[config.mk]
export PLATFORM = ihp-sg13g2
export DESIGN_NAME = ucode_sequencer
export DESIGN_NICKNAME = d
export VERILOG_FILES = /design/src/rtl/ucode_pkg.sv /design/src/rtl/ucode_sequencer_fifo.sv /design/src/rtl/ucode_sequencer.sv
export SDC_FILE = /design/constraint.sdc
export NUM_CORES = 1
export LEC_CHECK = 0
export BUFFER_PORTS_ARGS = -buffer_cell sg13g2_buf_2
export CORE_MARGIN = 25
export CORE_UTILIZATION = 58
export CTS_CLUSTER_SIZE = 7
export DETAILED_ROUTE_END_ITERATION = 10
export PLACE_DENSITY = 0.79
export RECOVER_POWER = 50
export SYNTH_ARGS = -nofsm -noshare
export SYNTH_HDL_FRONTEND = slang
export SYNTH_HIERARCHICAL = 1
export SYNTH_SLANG_ARGS = --single-unit
[constraint.sdc]
create_clock -name clk -period 1.79 [get_ports clk]
set_clock_uncertainty 0.15 [all_clocks]
set_input_delay 0.179 -clock clk [delete_from_list [all_inputs] [get_ports clk]]
set_output_delay 0.179 -clock clk [all_outputs]
set_load 0.01 [all_outputs]
[src/rtl/ucode_pkg.sv]
// Shared types and helpers for the microcode sequencer: FSM states, the bundle
// record stored in the queue, and the END-flag scan.
package ucode_pkg;
  localparam int DEF_INSTR_W     = 32;
  localparam int UOP_END_BIT     = DEF_INSTR_W - 1;
  localparam int DEF_FETCH_WIDTH = 2;
  localparam int MAX_FETCH_WIDTH = 4;
  localparam int IDX_W           = $clog2(MAX_FETCH_WIDTH + 1);

  typedef enum logic [1:0] {SEQ_IDLE, SEQ_FETCH, SEQ_DRAIN} seq_state_t;

  typedef struct packed {
    logic [DEF_FETCH_WIDTH*DEF_INSTR_W-1:0] slots;
    logic [$clog2(DEF_FETCH_WIDTH+1)-1:0]   count;
  } uop_bundle_t;

  // Index of the lowest set END flag; MAX_FETCH_WIDTH when none is set.
  function automatic logic [IDX_W-1:0] first_end_idx(input logic [MAX_FETCH_WIDTH-1:0] end_flags);
    first_end_idx = IDX_W'(MAX_FETCH_WIDTH);
    for (int i = MAX_FETCH_WIDTH - 1; i >= 0; i--)
      if (end_flags[i]) first_end_idx = IDX_W'(i);
  endfunction
endpackage

[src/rtl/ucode_sequencer_fifo.sv]
// Bundle queue between the uop buffer read port and decode. Clear has priority
// over push/pop; free_entries feeds the fetch credit check.
module uop_bundle_fifo
  import ucode_pkg::*;
#(
  parameter int  DEPTH   = 4,
  parameter type entry_t = uop_bundle_t,
  localparam int PW      = $clog2(DEPTH),
  localparam int CNT_W   = PW + 1
) (
  input  logic             clk,
  input  logic             reset,
  input  logic             push,
  input  logic             pop,
  input  logic             clear,
  input  entry_t           wr_data,
  output entry_t           rd_data,
  output logic             empty,
  output logic [CNT_W-1:0] free_entries
);
  entry_t           mem [DEPTH];
  logic [PW-1:0]    wr_ptr;
  logic [PW-1:0]    rd_ptr;
  logic [CNT_W-1:0] occupancy;

  always_ff @(posedge clk or posedge reset) begin
    if (reset) begin
      wr_ptr    <= '0;
      rd_ptr    <= '0;
      occupancy <= '0;
    end else if (clear) begin
      wr_ptr    <= '0;
      rd_ptr    <= '0;
      occupancy <= '0;
    end else begin
      if (push) wr_ptr <= wr_ptr + PW'(1);
      if (pop)  rd_ptr <= rd_ptr + PW'(1);
      occupancy <= occupancy + CNT_W'(push) - CNT_W'(pop);
    end
  end

  // Storage carries no reset; the top gates the head with out_valid.
  always_ff @(posedge clk) begin
    if (push && !clear) mem[wr_ptr] <= wr_data;
  end

  assign rd_data      = mem[rd_ptr];
  assign empty        = (occupancy == '0);
  assign free_entries = CNT_W'(DEPTH) - occupancy;
endmodule

[src/rtl/ucode_sequencer.sv]
// Microcode sequencer: walks the uop buffer from a start address and feeds bundles
// to decode through a small queue. Define UCODE_BYPASS_EN to let a return skip an empty queue.
module ucode_sequencer
  import ucode_pkg::*;
#(
  parameter int  UOP_BUF_SIZE = 64,
  parameter int  FETCH_WIDTH  = DEF_FETCH_WIDTH,
  parameter int  QUEUE_DEPTH  = 4,
  parameter int  INSTR_W      = UOP_END_BIT + 1,
  localparam int AW           = $clog2(UOP_BUF_SIZE),
  localparam int BW           = FETCH_WIDTH * INSTR_W,
  localparam int CW           = $clog2(FETCH_WIDTH + 1)
) (
  input  logic          clk,
  input  logic          reset,
  input  logic          start,
  input  logic [AW-1:0] start_addr,
  input  logic          redirect,
  input  logic [AW-1:0] redirect_addr,
  output logic          fetch_req,
  output logic [AW-1:0] uop_addr,
  input  logic [BW-1:0] uop_data,
  output logic          out_valid,
  input  logic          out_ready,
  output logic [BW-1:0] out_bundle,
  output logic [CW-1:0] out_count,
  output logic          busy,
  output logic          done
);
  localparam int QW = $clog2(QUEUE_DEPTH) + 1;

  typedef struct packed {
    logic [BW-1:0] slots;
    logic [CW-1:0] count;
  } bundle_t;

  seq_state_t                 state, state_next;
  logic [AW-1:0]              pc, pc_next;
  logic                       rd_pending;
  logic [MAX_FETCH_WIDTH-1:0] end_flags;
  logic [IDX_W-1:0]           end_idx;
  logic                       has_end;
  logic                       ret_end;
  bundle_t                    ret_bundle;
  bundle_t                    head_bundle;
  bundle_t                    out_sel;
  logic                       fifo_push;
  logic                       fifo_pop;
  logic                       fifo_empty;
  logic [QW-1:0]              free_entries;

  // Shape the returning bundle: trim at the first END slot and zero what follows.
  always_comb begin
    end_flags = '0;
    for (int i = 0; i < FETCH_WIDTH; i++)
      end_flags[i] = uop_data[i*INSTR_W + INSTR_W - 1];
    end_idx    = first_end_idx(end_flags);
    has_end    = (end_idx < IDX_W'(FETCH_WIDTH));
    ret_end    = rd_pending && has_end;
    ret_bundle = '0;
    for (int i = 0; i < FETCH_WIDTH; i++)
      if (IDX_W'(i) <= end_idx)
        ret_bundle.slots[i*INSTR_W +: INSTR_W] = uop_data[i*INSTR_W +: INSTR_W];
    ret_bundle.count = has_end ? CW'(end_idx + IDX_W'(1)) : CW'(FETCH_WIDTH);
  end

  // A read is issued only when the queue can absorb it plus the one still in flight.
  always_comb begin
    state_next = state;
    pc_next    = pc;
    done       = 1'b0;
    fetch_req  = (state == SEQ_FETCH) && !redirect && !ret_end &&
                 (free_entries > QW'(rd_pending));
    if (fetch_req) pc_next = pc + AW'(FETCH_WIDTH);
    unique case (state)
      SEQ_IDLE: begin
        if (start) begin
          state_next = SEQ_FETCH;
          pc_next    = start_addr;
        end
      end
      SEQ_FETCH: begin
        if (ret_end) state_next = SEQ_DRAIN;
      end
      SEQ_DRAIN: begin
        if (fifo_empty && !rd_pending) begin
          state_next = SEQ_IDLE;
          done       = 1'b1;
        end
      end
      default: state_next = SEQ_IDLE;
    endcase
    if (redirect) begin
      state_next = SEQ_FETCH;
      pc_next    = redirect_addr;
      done       = 1'b0;
    end
  end

  always_ff @(posedge clk or posedge reset) begin
    if (reset) begin
      state      <= SEQ_IDLE;
      pc         <= '0;
      rd_pending <= 1'b0;
    end else begin
      state      <= state_next;
      pc         <= pc_next;
      rd_pending <= fetch_req;
    end
  end

`ifdef UCODE_BYPASS_EN
  logic bypass_hit;

  always_comb begin
    bypass_hit = rd_pending && fifo_empty && !redirect;
    out_valid  = !fifo_empty || bypass_hit;
    out_sel    = fifo_empty ? ret_bundle : head_bundle;
    fifo_push  = rd_pending && !redirect && !(bypass_hit && out_ready);
  end
`else
  always_comb begin
    out_valid = !fifo_empty;
    out_sel   = head_bundle;
    fifo_push = rd_pending && !redirect;
  end
`endif

  assign fifo_pop   = !fifo_empty && out_ready && !redirect;
  assign out_bundle = out_valid ? out_sel.slots : '0;
  assign out_count  = out_valid ? out_sel.count : '0;
  assign uop_addr   = pc;
  assign busy       = (state != SEQ_IDLE);

  uop_bundle_fifo #(
    .DEPTH   (QUEUE_DEPTH),
    .entry_t (bundle_t)
  ) u_fifo (
    .clk          (clk),
    .reset        (reset),
    .push         (fifo_push),
    .pop          (fifo_pop),
    .clear        (redirect),
    .wr_data      (ret_bundle),
    .rd_data      (head_bundle),
    .empty        (fifo_empty),
    .free_entries (free_entries)
  );
endmodule
After elaboration in Yosys (flattened, before gate mapping)
Memory sizes are Yosys's and may differ from the RTL's.
Index checks and enable logic that the tools add are counted.
{ "classes": {"n_mux": 25, "eq_ne": 5, "add_sub_neg": 7, "n_lt_le_gt_ge": 3, "n_reduce_logical": 19} }
{ "op_table": {"columns": ["operator", "n"], "rows": [
  ["64-bit two-way mux", 1],
  ["32-bit two-way mux", 1],
  ["6-bit two-way mux", 4],
  ["2-bit two-way mux", 10],
  ["1-bit logical AND", 9],
  ["3-bit two-way mux", 3],
  ["3-bit != test, second input constant", 3],
  ["2-bit by 1-bit adder with 2-bit output, second input constant", 3],
  ["6-bit by 2-bit adder with 6-bit output, second input constant", 1],
  ["2-bit one-hot mux with 3 select lines", 1],
  ["2-bit nonzero test", 3],
  ["1-bit two-way mux", 5],
  ["1-bit zero test", 4],
  ["3-bit by 1-bit adder with 3-bit output", 1],
  ["3-bit by 1-bit greater-than comparator with 1-bit output", 1],
  ["1-bit by 3-bit less-or-equal comparator with 1-bit output, first input constant", 1],
  ["3-bit zero test", 1],
  ["3-bit by 2-bit less-than comparator with 1-bit output, second input constant", 1],
  ["3-bit AND reduction", 1],
  ["3-bit by 1-bit subtractor with 3-bit output", 1],
  ["3-bit subtractor, first input constant", 1],
  ["2-bit by 1-bit equality test with 1-bit output, second input constant", 1],
  ["2-bit equality test, second input constant", 1],
  ["2-bit zero test", 1]
]} }
{ "totals": {"ram_bits": 264, "mem_count": 1, "ff_bits": 16, "input_bits": 81, "word_cells": 66, "out_inout_bits": 76} }
{ "memory_table": {"columns": ["name", "words", "width", "rd", "rd_ports_with_merged_regs", "write_ports", "line", "source"], "rows": [
  ["u_fifo.mem", 4, 66, 1, 0, 1, "ucode_sequencer_fifo.sv:21", "entry_t mem [DEPTH];"]
]} }

Longest topological paths before layout
Gate-level depths: netlist (run 1).
{ "depth": {"ltp_word": 11, "depth_mapped": 9, "depth_no_buf": 7} }

Modules after synthesis
Netlist (run 1), hierarchy kept.
{ "modules_own_cells": {"columns": ["mod", "cells_per_inst", "area_each_um2", "n_inst"], "rows": [
  ["uop_bundle_fifo", 690, 21740.1, 1],
  ["ucode_sequencer", 179, 1993.9, 1]
]} }

Worst setup path before layout (run 1)
OpenSTA, ideal clock, no wires.
{ "synth_path": {"kind": "register -> register", "start": "register u_fifo.occupancy[0]", "end": "register u_fifo.occupancy[2]", "required_time_ns": 1.518, "setup_ns": 0.122, "slack_ns": 0.443, "t_arrival_ns": 1.076, "path_stages_with_launch": 10, "synth_period_minus_slack_ns": 1.347, "path_cell_list": "dfrbpq_1 > buf_1 > nor3_1 > buf_1 > inv_1 > and3_1 > buf_1 > nor2b_1 > a22oi_1 > mux2_1"} }
{ "synth_between": {"elab_chain_len": 6, "elab_cells_between_ends": 7} }
{ "synth_lines": {"columns": ["item", "line", "source"], "rows": [
  ["start, declared", "ucode_sequencer_fifo.sv:24", "logic [CNT_W-1:0] occupancy;"],
  ["start signal, assigned", "ucode_sequencer_fifo.sv:38", "occupancy <= occupancy + CNT_W'(push) - CNT_W'(pop);"],
  ["3-bit zero test", "ucode_sequencer_fifo.sv:48", "assign empty = (occupancy == '0);"],
  ["net fifo_empty", "ucode_sequencer.sv:49", "logic fifo_empty;"],
  ["1-bit zero test", null, null],
  ["net out_valid", "ucode_sequencer.sv:23", "output logic out_valid,"],
  ["1-bit logical AND (2 in series)", "ucode_sequencer.sv:129", "assign fifo_pop = !fifo_empty && out_ready && !redirect;"],
  ["net fifo_pop", "ucode_sequencer.sv:48", "logic fifo_pop;"],
  ["3-bit by 1-bit subtractor with 3-bit output", "ucode_sequencer_fifo.sv:38", null],
  ["3-bit two-way mux", "ucode_sequencer_fifo.sv:31", "end else if (clear) begin"]
]} }
The timed path passes the listed nets, and every way through them passes these cells.
A chain may end at the register's enable or synchronous reset.

Worst setup path after layout (run 1)
{ "layout_path": {"start": "register u_fifo.occupancy[0]", "end": "output out_bundle[30]"} }
{ "layout_between": {"elab_chain_len": 2} }
{ "layout_lines": {"columns": ["item", "line", "source"], "rows": [
  ["3-bit zero test", "ucode_sequencer_fifo.sv:48", null],
  ["net fifo_empty", "ucode_sequencer.sv:49", null],
  ["64-bit two-way mux", "ucode_sequencer.sv:130", "assign out_bundle = out_valid ? out_sel.slots : '0;"],
  ["end, declared", "ucode_sequencer.sv:25", "output logic [BW-1:0] out_bundle,"]
]} }
The timed path passes the listed nets, and every way through them passes these cells.

==> results of run 1 <==
==> stage by stage <==
| step | util, % | area (um2) |
|---|---|---|
| CTS | 73.8 | 29800 |
| detailed placement | 67.0 | 27000 |
| global placement | 67.0 | 27000 |
| floorplan | - | 25600 |
| finish | 73.8 | 29800 |
| global route | 73.8 | 29800 |
==> area by class of cell <==
cell class / instances / area, um2 / share of cell area (%)
sequential: 280 / 13700 / 46.1
multi-input combinational: 514 / 9110 / 30.6
clock buffer: 49 / 2030 / 6.80
tie: 264 / 1920 / 6.43
inverter: 10 / 54.4 / 0.183
timing repair buffer: 297 / 2970 / 9.96
==> cells by family after synthesis <==
family,Yosys count,share of synthesized area (%)
other,1,0.0306
flip-flops,280,57.8
multiplexers,335,31.2
XOR/XNOR,11,0.673
AND/OR/NAND/NOR,155,5.99
buffers and inverters,74,3.81
AO/OA/AOI/OAI,13,0.534
==> cell usage after synthesis, drive strengths merged (6+ instances only) <==
library cell	n
mux2	269
nor3	9
nand2	6
mux4	66
nor2b	107
inv	10
o21ai	6
nor2	13
xnor2	6
buf	64
nand3	6
dfrbpq	280
==> timing repair <==
| action | CTS | global route |
|---|---|---|
| pin swaps | 0 | 1 |
| resized for setup | 6 | 13 |
| hold endpoints to repair | 131 | 0 |
| setup buffers | 0 | 2 |
| endpoints found under the setup margin | 31 | 52 |
| hold buffers | 42 | 0 |
==> placed cells by master (no fill, tap or decap), types with 3 or more instances in the layout <==
master,instances
buf_4,9
xnor2_1,6
buf_1,69
nand3_1,6
buf_16,40
tiehi,264
nor2_1,13
nand2b_1,3
nor2b_1,107
nor3_1,4
xor2_1,5
nand2_1,6
buf_2,174
mux4_1,66
dfrbpq_1,279
buf_8,12
dlygate4sd3_1,42
nor3_2,5
a22oi_1,5
mux2_1,269
and2_1,4
o21ai_1,6
inv_1,10
==> power breakdown <==
part | switching, uW | internal, uW
Sequential | 415 | 10100
Combinational | 1200 | 2140
Clock | 1820 | 3600
==> worst register-to-register path, stage delays in order, from the launching register on <==
cell	delay (ns)
dfrbpq_1	0.21
nor2b_1	0.13
nand2b_1	0.18
nor3_2	0.15
buf_1	0.25
buf_2	0.23
mux2_1	0.20
==> how the worst min path moves through the flow <==
stage                            startpoint           endpoint  slack, ns  cells after the start
after floorplan            redirect_addr[1]        uop_addr[1]       0.13                      2
after global placement    u_fifo/mem[0][33]  u_fifo/mem[0][33]       0.16                      1
after detailed placement  u_fifo/mem[0][48]  u_fifo/mem[0][48]       0.16                      1
after CTS                      uop_data[37]  u_fifo/mem[2][39]      0.007                      3
after global routing           uop_data[37]  u_fifo/mem[2][39]      0.003                      3
final                              redirect        uop_addr[3]       0.03                      3
==> layer usage <==
layer   global-route usage [%]  up-vias
Metal1                       -     4254
Metal2                    21.5     3656
Metal3                    13.3       45
Metal4                       0        0
Metal5                       0        -
==> state kept, by name (all words and copies together), names as in the netlist <==
name / count
rd_pending: 1
state: 2
u_fifo/mem: 264
u_fifo/occupancy: 3
u_fifo/rd_ptr: 2
u_fifo/wr_ptr: 2
uop_addr: 6
==> flow_metrics.tcl, run 1 <==
set metrics [dict create \
    status "complete, no violations" \
    crit_path_top_delay_cell "dfrbpq_1" \
    placed_cells 1321 \
    start_kind "flip-flop" \
    fin_nets 1497 \
    layout_setup_ws_ns 0.146 \
    synth_area_per_cell_um2 27.3 \
    r2r_slack_ns 0.17 \
    critPathRequiredTime_ns 1.46 \
    crit_path_end_kind "output pin" \
    io-pin-count 157 \
    numCtsBuffers 49 \
    cts_tree "built" \
    cp_top_family "buffers and inverters" \
    drt_iter0_drc 313 \
    worstMarginPinSlew_ns 0.297 \
    cp.depth 6 \
    endpoint "out_bundle[30]" \
    clockBufferDepth 3 \
    finalPower_uw 19300 \
    fin_crit_sh_pct 91.8 \
    portBuffers 156 \
    postSynthCellCount 869 \
    grt_overflow 0 \
    pre_cts_ws_ns 0.156 \
    r2r_cells 6 \
    grt_max_degree 9 \
    vias 7955 \
    viasPerCell 5.63 \
    highest_layer "Metal4" \
    max-slew-margin-rel_pct 88.1 \
    ys_seq_area_share_pct 57.8 \
    period_needed_ns 1.64 \
    r2r-start "rd_pending" \
    crit_arrival_ns 1.31 \
    antenna_found_initial 0 \
    grt_pass1_wl_um 64500 \
    r2r_end "u_fifo/mem[1][14]" \
    gp_congestion 0.513 \
    ir_drop_v 0.0101 \
    clk_latency_ns 0.30 \
    die_w_um 252 \
    worst-path-buf-inv 4 \
    start_util_pct 58.8 \
    cts.sinks 280 \
    synth_top_area_cell "dfrbpq_1" \
    first_pass_iters 4 \
    n_antenna_cell 0 \
    wl_metal4_um 202 \
    drt.antenna.violating_nets 0 \
    die_y_um 252 \
    synth_seq_cells 280 \
    drv_fanout 0 \
    fillers 1589 \
    synth_top_area_share_pct 57.8 \
    wl_metal3_um 18100 \
    tns_ns 0 \
    slowest_delay_ns 0.24 \
    area_growth_pct 25.5 \
    clk_pin_slew_ns 0.02 \
    totalWireLength_um 41900 \
    worst_path_most_repeated_cell "buf_2" \
    cts_htree_levels 3 \
    slew_violations 0 \
    wl_metal2_um 23600 \
    synth-main-ff-cell "dfrbpq_1" \
    rsz0062_at_grt "false" \
    dieArea_mm2 0.0637 \
    max_freq_mhz 608 \
    ys_types 28 \
    hold_slack_ns 0.0335 \
    track_usage_pct 8.51 \
    ys_top_cells_by_area "dfrbpq_1 58%, mux2_1 21%, mux4_1 11%" \
    final-setup-viol-count 0 \
    cts-root-buf "buf_8" \
    path_cells "nor3_2 > buf_4 > buf_2 > buf_2 > nor2b_1 > buf_2" \
    p_leak_uw 0.892 \
    cap_violations 0 \
    syn_area_mm2 0.0237 \
    tap_cells 0 \
    p_per_area_mw_per_mm2 646 \
    holdCritPathClass "in2reg" \
    grt_pass1_vias 8895 \
    hold_violations 0 \
    crit_path_start "u_fifo/occupancy[0]" \
    final_cells 1414 \
    drive_above_1_share_pct 17.0 \
    post-route-drc-count 0 \
    yosys_warnings 4 \
    coreArea_mm2 0.0404 \
    wire_per_inst_um 29.6 \
    critPathKind "reg2out" \
    dp_hpwl_um 31600 \
    placementRows 53 \
    critPathMaxFanout 8 \
]
Note: power is estimated with default switching activity, not from simulation.
==> run 2, diff against run 1 <==
CORE_ASPECT_RATIO = 0.9   (was not set)
CORE_MARGIN = not set   (was 25)
==> run 2 against run 1 <==
Effect of this change: global-route usage grew 0.95 points; hold slack lost 0.0027 ns; combinational power is essentially flat; core utilization grew 0.67 points; cell area grew 0.41%; clock power is essentially flat; non-clock buffer count is the same; fmax shrank 3.7%; sequential cell count is the same; clock-buffer cell count is the same; routed wire length shrank 3.5%; critical endpoint is now u_fifo/mem[2][50]; largest cell class unchanged; highest routed layer is now Metal5.
==> flow_metrics.tcl, run 2 (same netlist as run 1, synthesis figures left out) <==
set metrics [dict create \
    status "complete, no violations" \
    wl_metal3_um 17800 \
    start_kind "primary input" \
    dp_hpwl_um 29900 \
    critPathKind "in2reg" \
    tns_ns 0 \
    p_int_uw 15800 \
    finalPower_uw 19200 \
    hold_slack_ns 0.0308 \
    seq_power_share_pct 54.5 \
    antenna_found_initial 0 \
    pre_cts_ws_ns 0.281 \
    cts-root-buf "buf_8" \
    post-route-drc-count 0 \
    fin_nets 1497 \
    cts_tree "built" \
    hold_violations 0 \
    wire_per_inst_um 28.6 \
    max_freq_mhz 586 \
    first_pass_iters 4 \
    r2r-start "u_fifo/occupancy[0]" \
    regMostFlops "u_fifo/mem" \
    vias 7915 \
    drt_iter0_drc 337 \
    hold_path_depth 4 \
    fin_crit_sh_pct 95.4 \
    start_util_pct 59.1 \
    cts.sinks 280 \
    cap_violations 0 \
    totalWireLength_um 40400 \
    clockBufferDepth 3 \
    holdCritPathClass "in2reg" \
    slowest_delay_ns 0.37 \
    die_y_um 227 \
    track_usage_pct 9.46 \
    drt.antenna.violating_nets 0 \
    crit_path_top_delay_cell "dlygate4sd3_1" \
    clk_latency_ns 0.30 \
    endpoint "u_fifo/mem[2][50]" \
    cts_setup_buffers 0 \
    wl_metal4_um 345 \
    area_growth_pct 26.0 \
    grt_pass1_wl_um 63000 \
    p_per_area_mw_per_mm2 643 \
    largest_reg_flops 264 \
    drive_above_1_share_pct 17.1 \
    max-slew-margin-rel_pct 84.3 \
    min_from "start_addr[3]" \
    worstMarginPinSlew_ns 0.395 \
    r2r_slack_ns 0.13 \
    gp_congestion 0.552 \
    layout_setup_ws_ns 0.0828 \
    drv_fanout 0 \
    grt_pass1_vias 8929 \
    die_w_um 248 \
    p_leak_uw 0.881 \
    slew_violations 0 \
    r2r_end "uop_addr[1]" \
    final-setup-viol-count 0 \
    viasPerCell 5.60 \
    wl_metal2_um 22200 \
    placementRows 50 \
    dpl_cell_area_mm2 0.0272 \
    ir_drop_v 0.00675 \
    crit_path_end_kind "flip-flop" \
    power_frac_comb_pct 17.3 \
    dieArea_mm2 0.0563 \
    swShare_pct 17.8 \
    layout_commonest_cell "dfrbpq_1" \
    critPathMaxFanout 7 \
    path_cells "dlygate4sd3_1 > buf_2 > nor2b_1 > nand2b_2 > nor3_1 > buf_8 > buf_1 > mux2_1" \
    cts_htree_levels 3 \
    p_switching_uw 3430 \
    critPathRequiredTime_ns 1.82 \
    grt_overflow 0 \
    numCtsBuffers 49 \
    n_antenna_cell 0 \
    clockPowerShare_pct 28.2 \
    coreArea_mm2 0.0402 \
    final_cell_area_mm2 0.0299 \
    layout_common_cells "279 x dfrbpq_1, 269 x mux2_1, 264 x tiehi" \
    tap_cells 0 \
    r2r_cells 8 \
    io-pin-count 157 \
    crit_path_start "redirect" \
    rsz0062_at_grt "false" \
    period_needed_ns 1.71 \
    crit_arrival_ns 1.73 \
    clk_pin_slew_ns 0.02 \
    grt_max_degree 9 \
    portBuffers 156 \
]
-- run 2: cell types whose count changed in the layout (fill, tap and decap cells not counted), sizes merged --
| cell | before | now |
|---|---|---|
| buf | 304 | 301 |
| dlygate4sd3 | 42 | 45 |
-- run 2: area by class of cell --
class | count | area, um2
clock buffer | 49 | 2030
fill | 1549 | 10300
inverter | 10 | 54.4
multi-input combinational | 514 | 9080
sequential | 280 | 13700
tie | 264 | 1920
timing repair buffer | 297 | 3110
-- run 2: stage by stage --
step                      cells  utilization (%)
final                      1414             74.4
after global routing       1414             74.4
after global placement     1320             67.6
after detailed placement   1320             67.6
after CTS                  1413             74.5
after floorplan            1132                -
-- run 2: what timing repair did --
action / in CTS / in global routing
endpoints found under the setup margin: 12 / 48
resized for setup: 3 / 8
cloned: 0 / 0
hold endpoints to repair: 133 / 1
hold buffers: 44 / 1
-- run 2: critical path: cells and delay by family --
family | cells | cell delay, ns
buffers and inverters | 4 | 0.82
muxes | 1 | 0.20
and+or+nand+nor | 3 | 0.53
-- run 2: routing by layer --
layer	part of all wire, %	vias to the layer above	GRT usage [%]
Metal4	0.85	4	0
Metal3	44	76	15.2
Metal5	0.027	-	0
Metal2	55	3585	23.5
Metal1	-	4250	-
-- run 2: worst min-delay path by stage --
stage,to,slack [ns]
floorplan,uop_addr[1],0.13
global placement,u_fifo/mem[1][2],0.16
detailed placement,u_fifo/mem[0][34],0.16
CTS,uop_addr[3],0.002
global route,u_fifo/mem[1][43],0.006
finish,uop_addr[3],0.03
-- run 2: power groups by stage --
stage          Clock, uW  Combinational [uW]  Sequential (uW)
6_report            5430                3330            10500
5_1_grt             5690                3590            10600
4_1_cts             5470                3330            10500
3_5_place_dp           0                3240            10600
3_3_place_gp           0                3190            10500
2_1_floorplan          0                2440            10400
==> run 3, diff against run 2 <==
CORE_MARGIN = 20   (was not set)
SETUP_SLACK_MARGIN = 0.3   (was not set)
==> run 3 against run 2 <==
Effect of this change: hold slack gained 0.0010 ns; worst setup slack better by 0.11 ns; clock-buffer cell count did not move; global-route usage down 0.087 points; critical path type is now reg2reg; critical endpoint is now u_fifo/mem[2][27]; largest cell class unchanged.
==> flow_metrics.tcl, run 3 (same netlist as run 1, synthesis figures left out) <==
set metrics [dict create \
    drv_fanout 0 \
    viasPerCell 5.55 \
    wl_metal3_um 18800 \
    die_w_um 253 \
    grt_overflow 0 \
    cts_tree "built" \
    p_per_area_mw_per_mm2 641 \
    hold_violations 0 \
    grt_max_degree 9 \
    regMostFlops "u_fifo/mem" \
    critPathRequiredTime_ns 1.82 \
    clk_latency_ns 0.30 \
    first_pass_iters 4 \
    placementRows 50 \
    holdCritPathClass "in2reg" \
    largest_reg_flops 264 \
    pre_cts_ws_ns -0.0463 \
    numCtsBuffers 49 \
    p_int_uw 16200 \
    totalWireLength_um 42400 \
    fillers 1466 \
    regArea_mm2 0.0137 \
    power_frac_comb_pct 19.3 \
    critPathMaxFanout 8 \
    slew_violations 0 \
    io-pin-count 157 \
    dpl_cell_area_mm2 0.0270 \
    status "complete, no violations" \
    post-route-drc-count 0 \
    gp_congestion 0.568 \
    p_switching_uw 3520 \
    dieArea_mm2 0.0587 \
    max_freq_mhz 624 \
    multiInputGateArea_mm2 0.00920 \
    p_leak_uw 0.853 \
    coreArea_mm2 0.0402 \
    final_util_pct 76.4 \
    cts-root-buf "buf_8" \
    drt.antenna.violating_nets 0 \
    grt_pass1_wl_um 65000 \
    wl_metal2_um 23400 \
    drt_iter0_drc 280 \
    final-setup-viol-count 0 \
    tap_cells 0 \
    seq_power_share_pct 53.3 \
    max-slew-margin-rel_pct 88.8 \
    crit_path_end_kind "flip-flop" \
    cap_violations 0 \
    critPathKind "reg2reg" \
    rsz0062_at_grt "true" \
    wire_per_inst_um 29.4 \
    area_growth_pct 29.4 \
    drive_above_1_share_pct 20.4 \
    crit_arrival_ns 1.63 \
    cts.sinks 280 \
    cts_htree_levels 3 \
    fin_crit_sh_pct 89.5 \
    period_needed_ns 1.60 \
    grt_pass1_vias 9092 \
    layout_common_cells "276 x dfrbpq_1, 269 x mux2_1, 264 x tiehi" \
    final_cell_area_mm2 0.0307 \
    die_y_um 232 \
    start_util_pct 59.1 \
    portBuffers 156 \
    swShare_pct 17.9 \
    worstMarginPinSlew_ns 0.280 \
    n_antenna_cell 0 \
    layout_commonest_cell "dfrbpq_1" \
    wl_metal4_um 209 \
    fin_nets 1526 \
    finalPower_uw 19700 \
    clockPowerShare_pct 27.5 \
    clk_pin_slew_ns 0.02 \
    clockBufferDepth 3 \
    antenna_found_initial 0 \
    start_kind "flip-flop" \
    ir_drop_v 0.00825 \
    dp_hpwl_um 30600 \
    layout_setup_ws_ns 0.189 \
    track_usage_pct 9.37 \
    vias 8007 \
]
## run 3: layer usage
metal / GRT usage, % / up-vias / share of wire (%)
Metal5: 0 / - / 0
Metal4: 0 / 0 / 0.49
Metal3: 15.4 / 46 / 44
Metal2: 22.9 / 3648 / 55
Metal1: - / 4313 / -
## run 3: final cells by class
| cell class | instances | share of cell area (%) |
|---|---|---|
| Sequential cell | 280 | 44.7 |
| Tie cell | 264 | 6.24 |
| Clock buffer | 49 | 6.60 |
| Multi-Input combinational cell | 514 | 29.9 |
| Timing Repair Buffer | 326 | 12.4 |
| Inverter | 10 | 0.177 |
## run 3: timing repair
action	4_1_cts	5_1_grt
hold buffers	44	1
endpoints found under the setup margin	131	278
setup buffers	9	15
endpoints found under the hold margin	133	1
resized for setup	73	61
pin swaps	1	5
## run 3: final timing paths
check                                       from                end  slack [ns]  cells after the start
worst max-delay path                  rd_pending  u_fifo/mem[2][27]        0.19                      6
worst min-delay path                uop_data[38]  u_fifo/mem[1][40]        0.03                      3
worst max register to register        rd_pending  u_fifo/mem[2][27]        0.19                      6
worst min register to register  u_fifo/mem[0][4]   u_fifo/mem[0][4]        0.16                      1
max in group asynchronous                  reset        uop_addr[3]        0.84                      4
min in group asynchronous                  reset        uop_addr[0]        0.35                      3
## run 3: through the flow
step           setup TNS, ns  hold slack [ns]  cells
6_report                   0           0.0319   1443
4_1_cts                    0          0.00719   1427
5_1_grt                    0           0.0112   1443
3_3_place_gp         -0.0354            0.158   1325
3_5_place_dp          -0.348            0.160   1325
2_1_floorplan              0            0.128   1132
## run 3: worst max-delay path, stage by stage (launching register included)
cell	delay, ns
dfrbpq_1	0.22
nor2b_1	0.14
nand2b_1	0.18
nor3_2	0.18
buf_8	0.14
buf_1	0.25
mux2_1	0.23
## run 3: power groups by stage
stage	combinational (uW)	sequential, uW	clock [uW]
after floorplan	2440	10400	0
after global placement	3190	10500	0
after detailed placement	3230	10500	0
after CTS	3560	10500	5450
after global routing	4060	10600	5660
final	3790	10500	5410
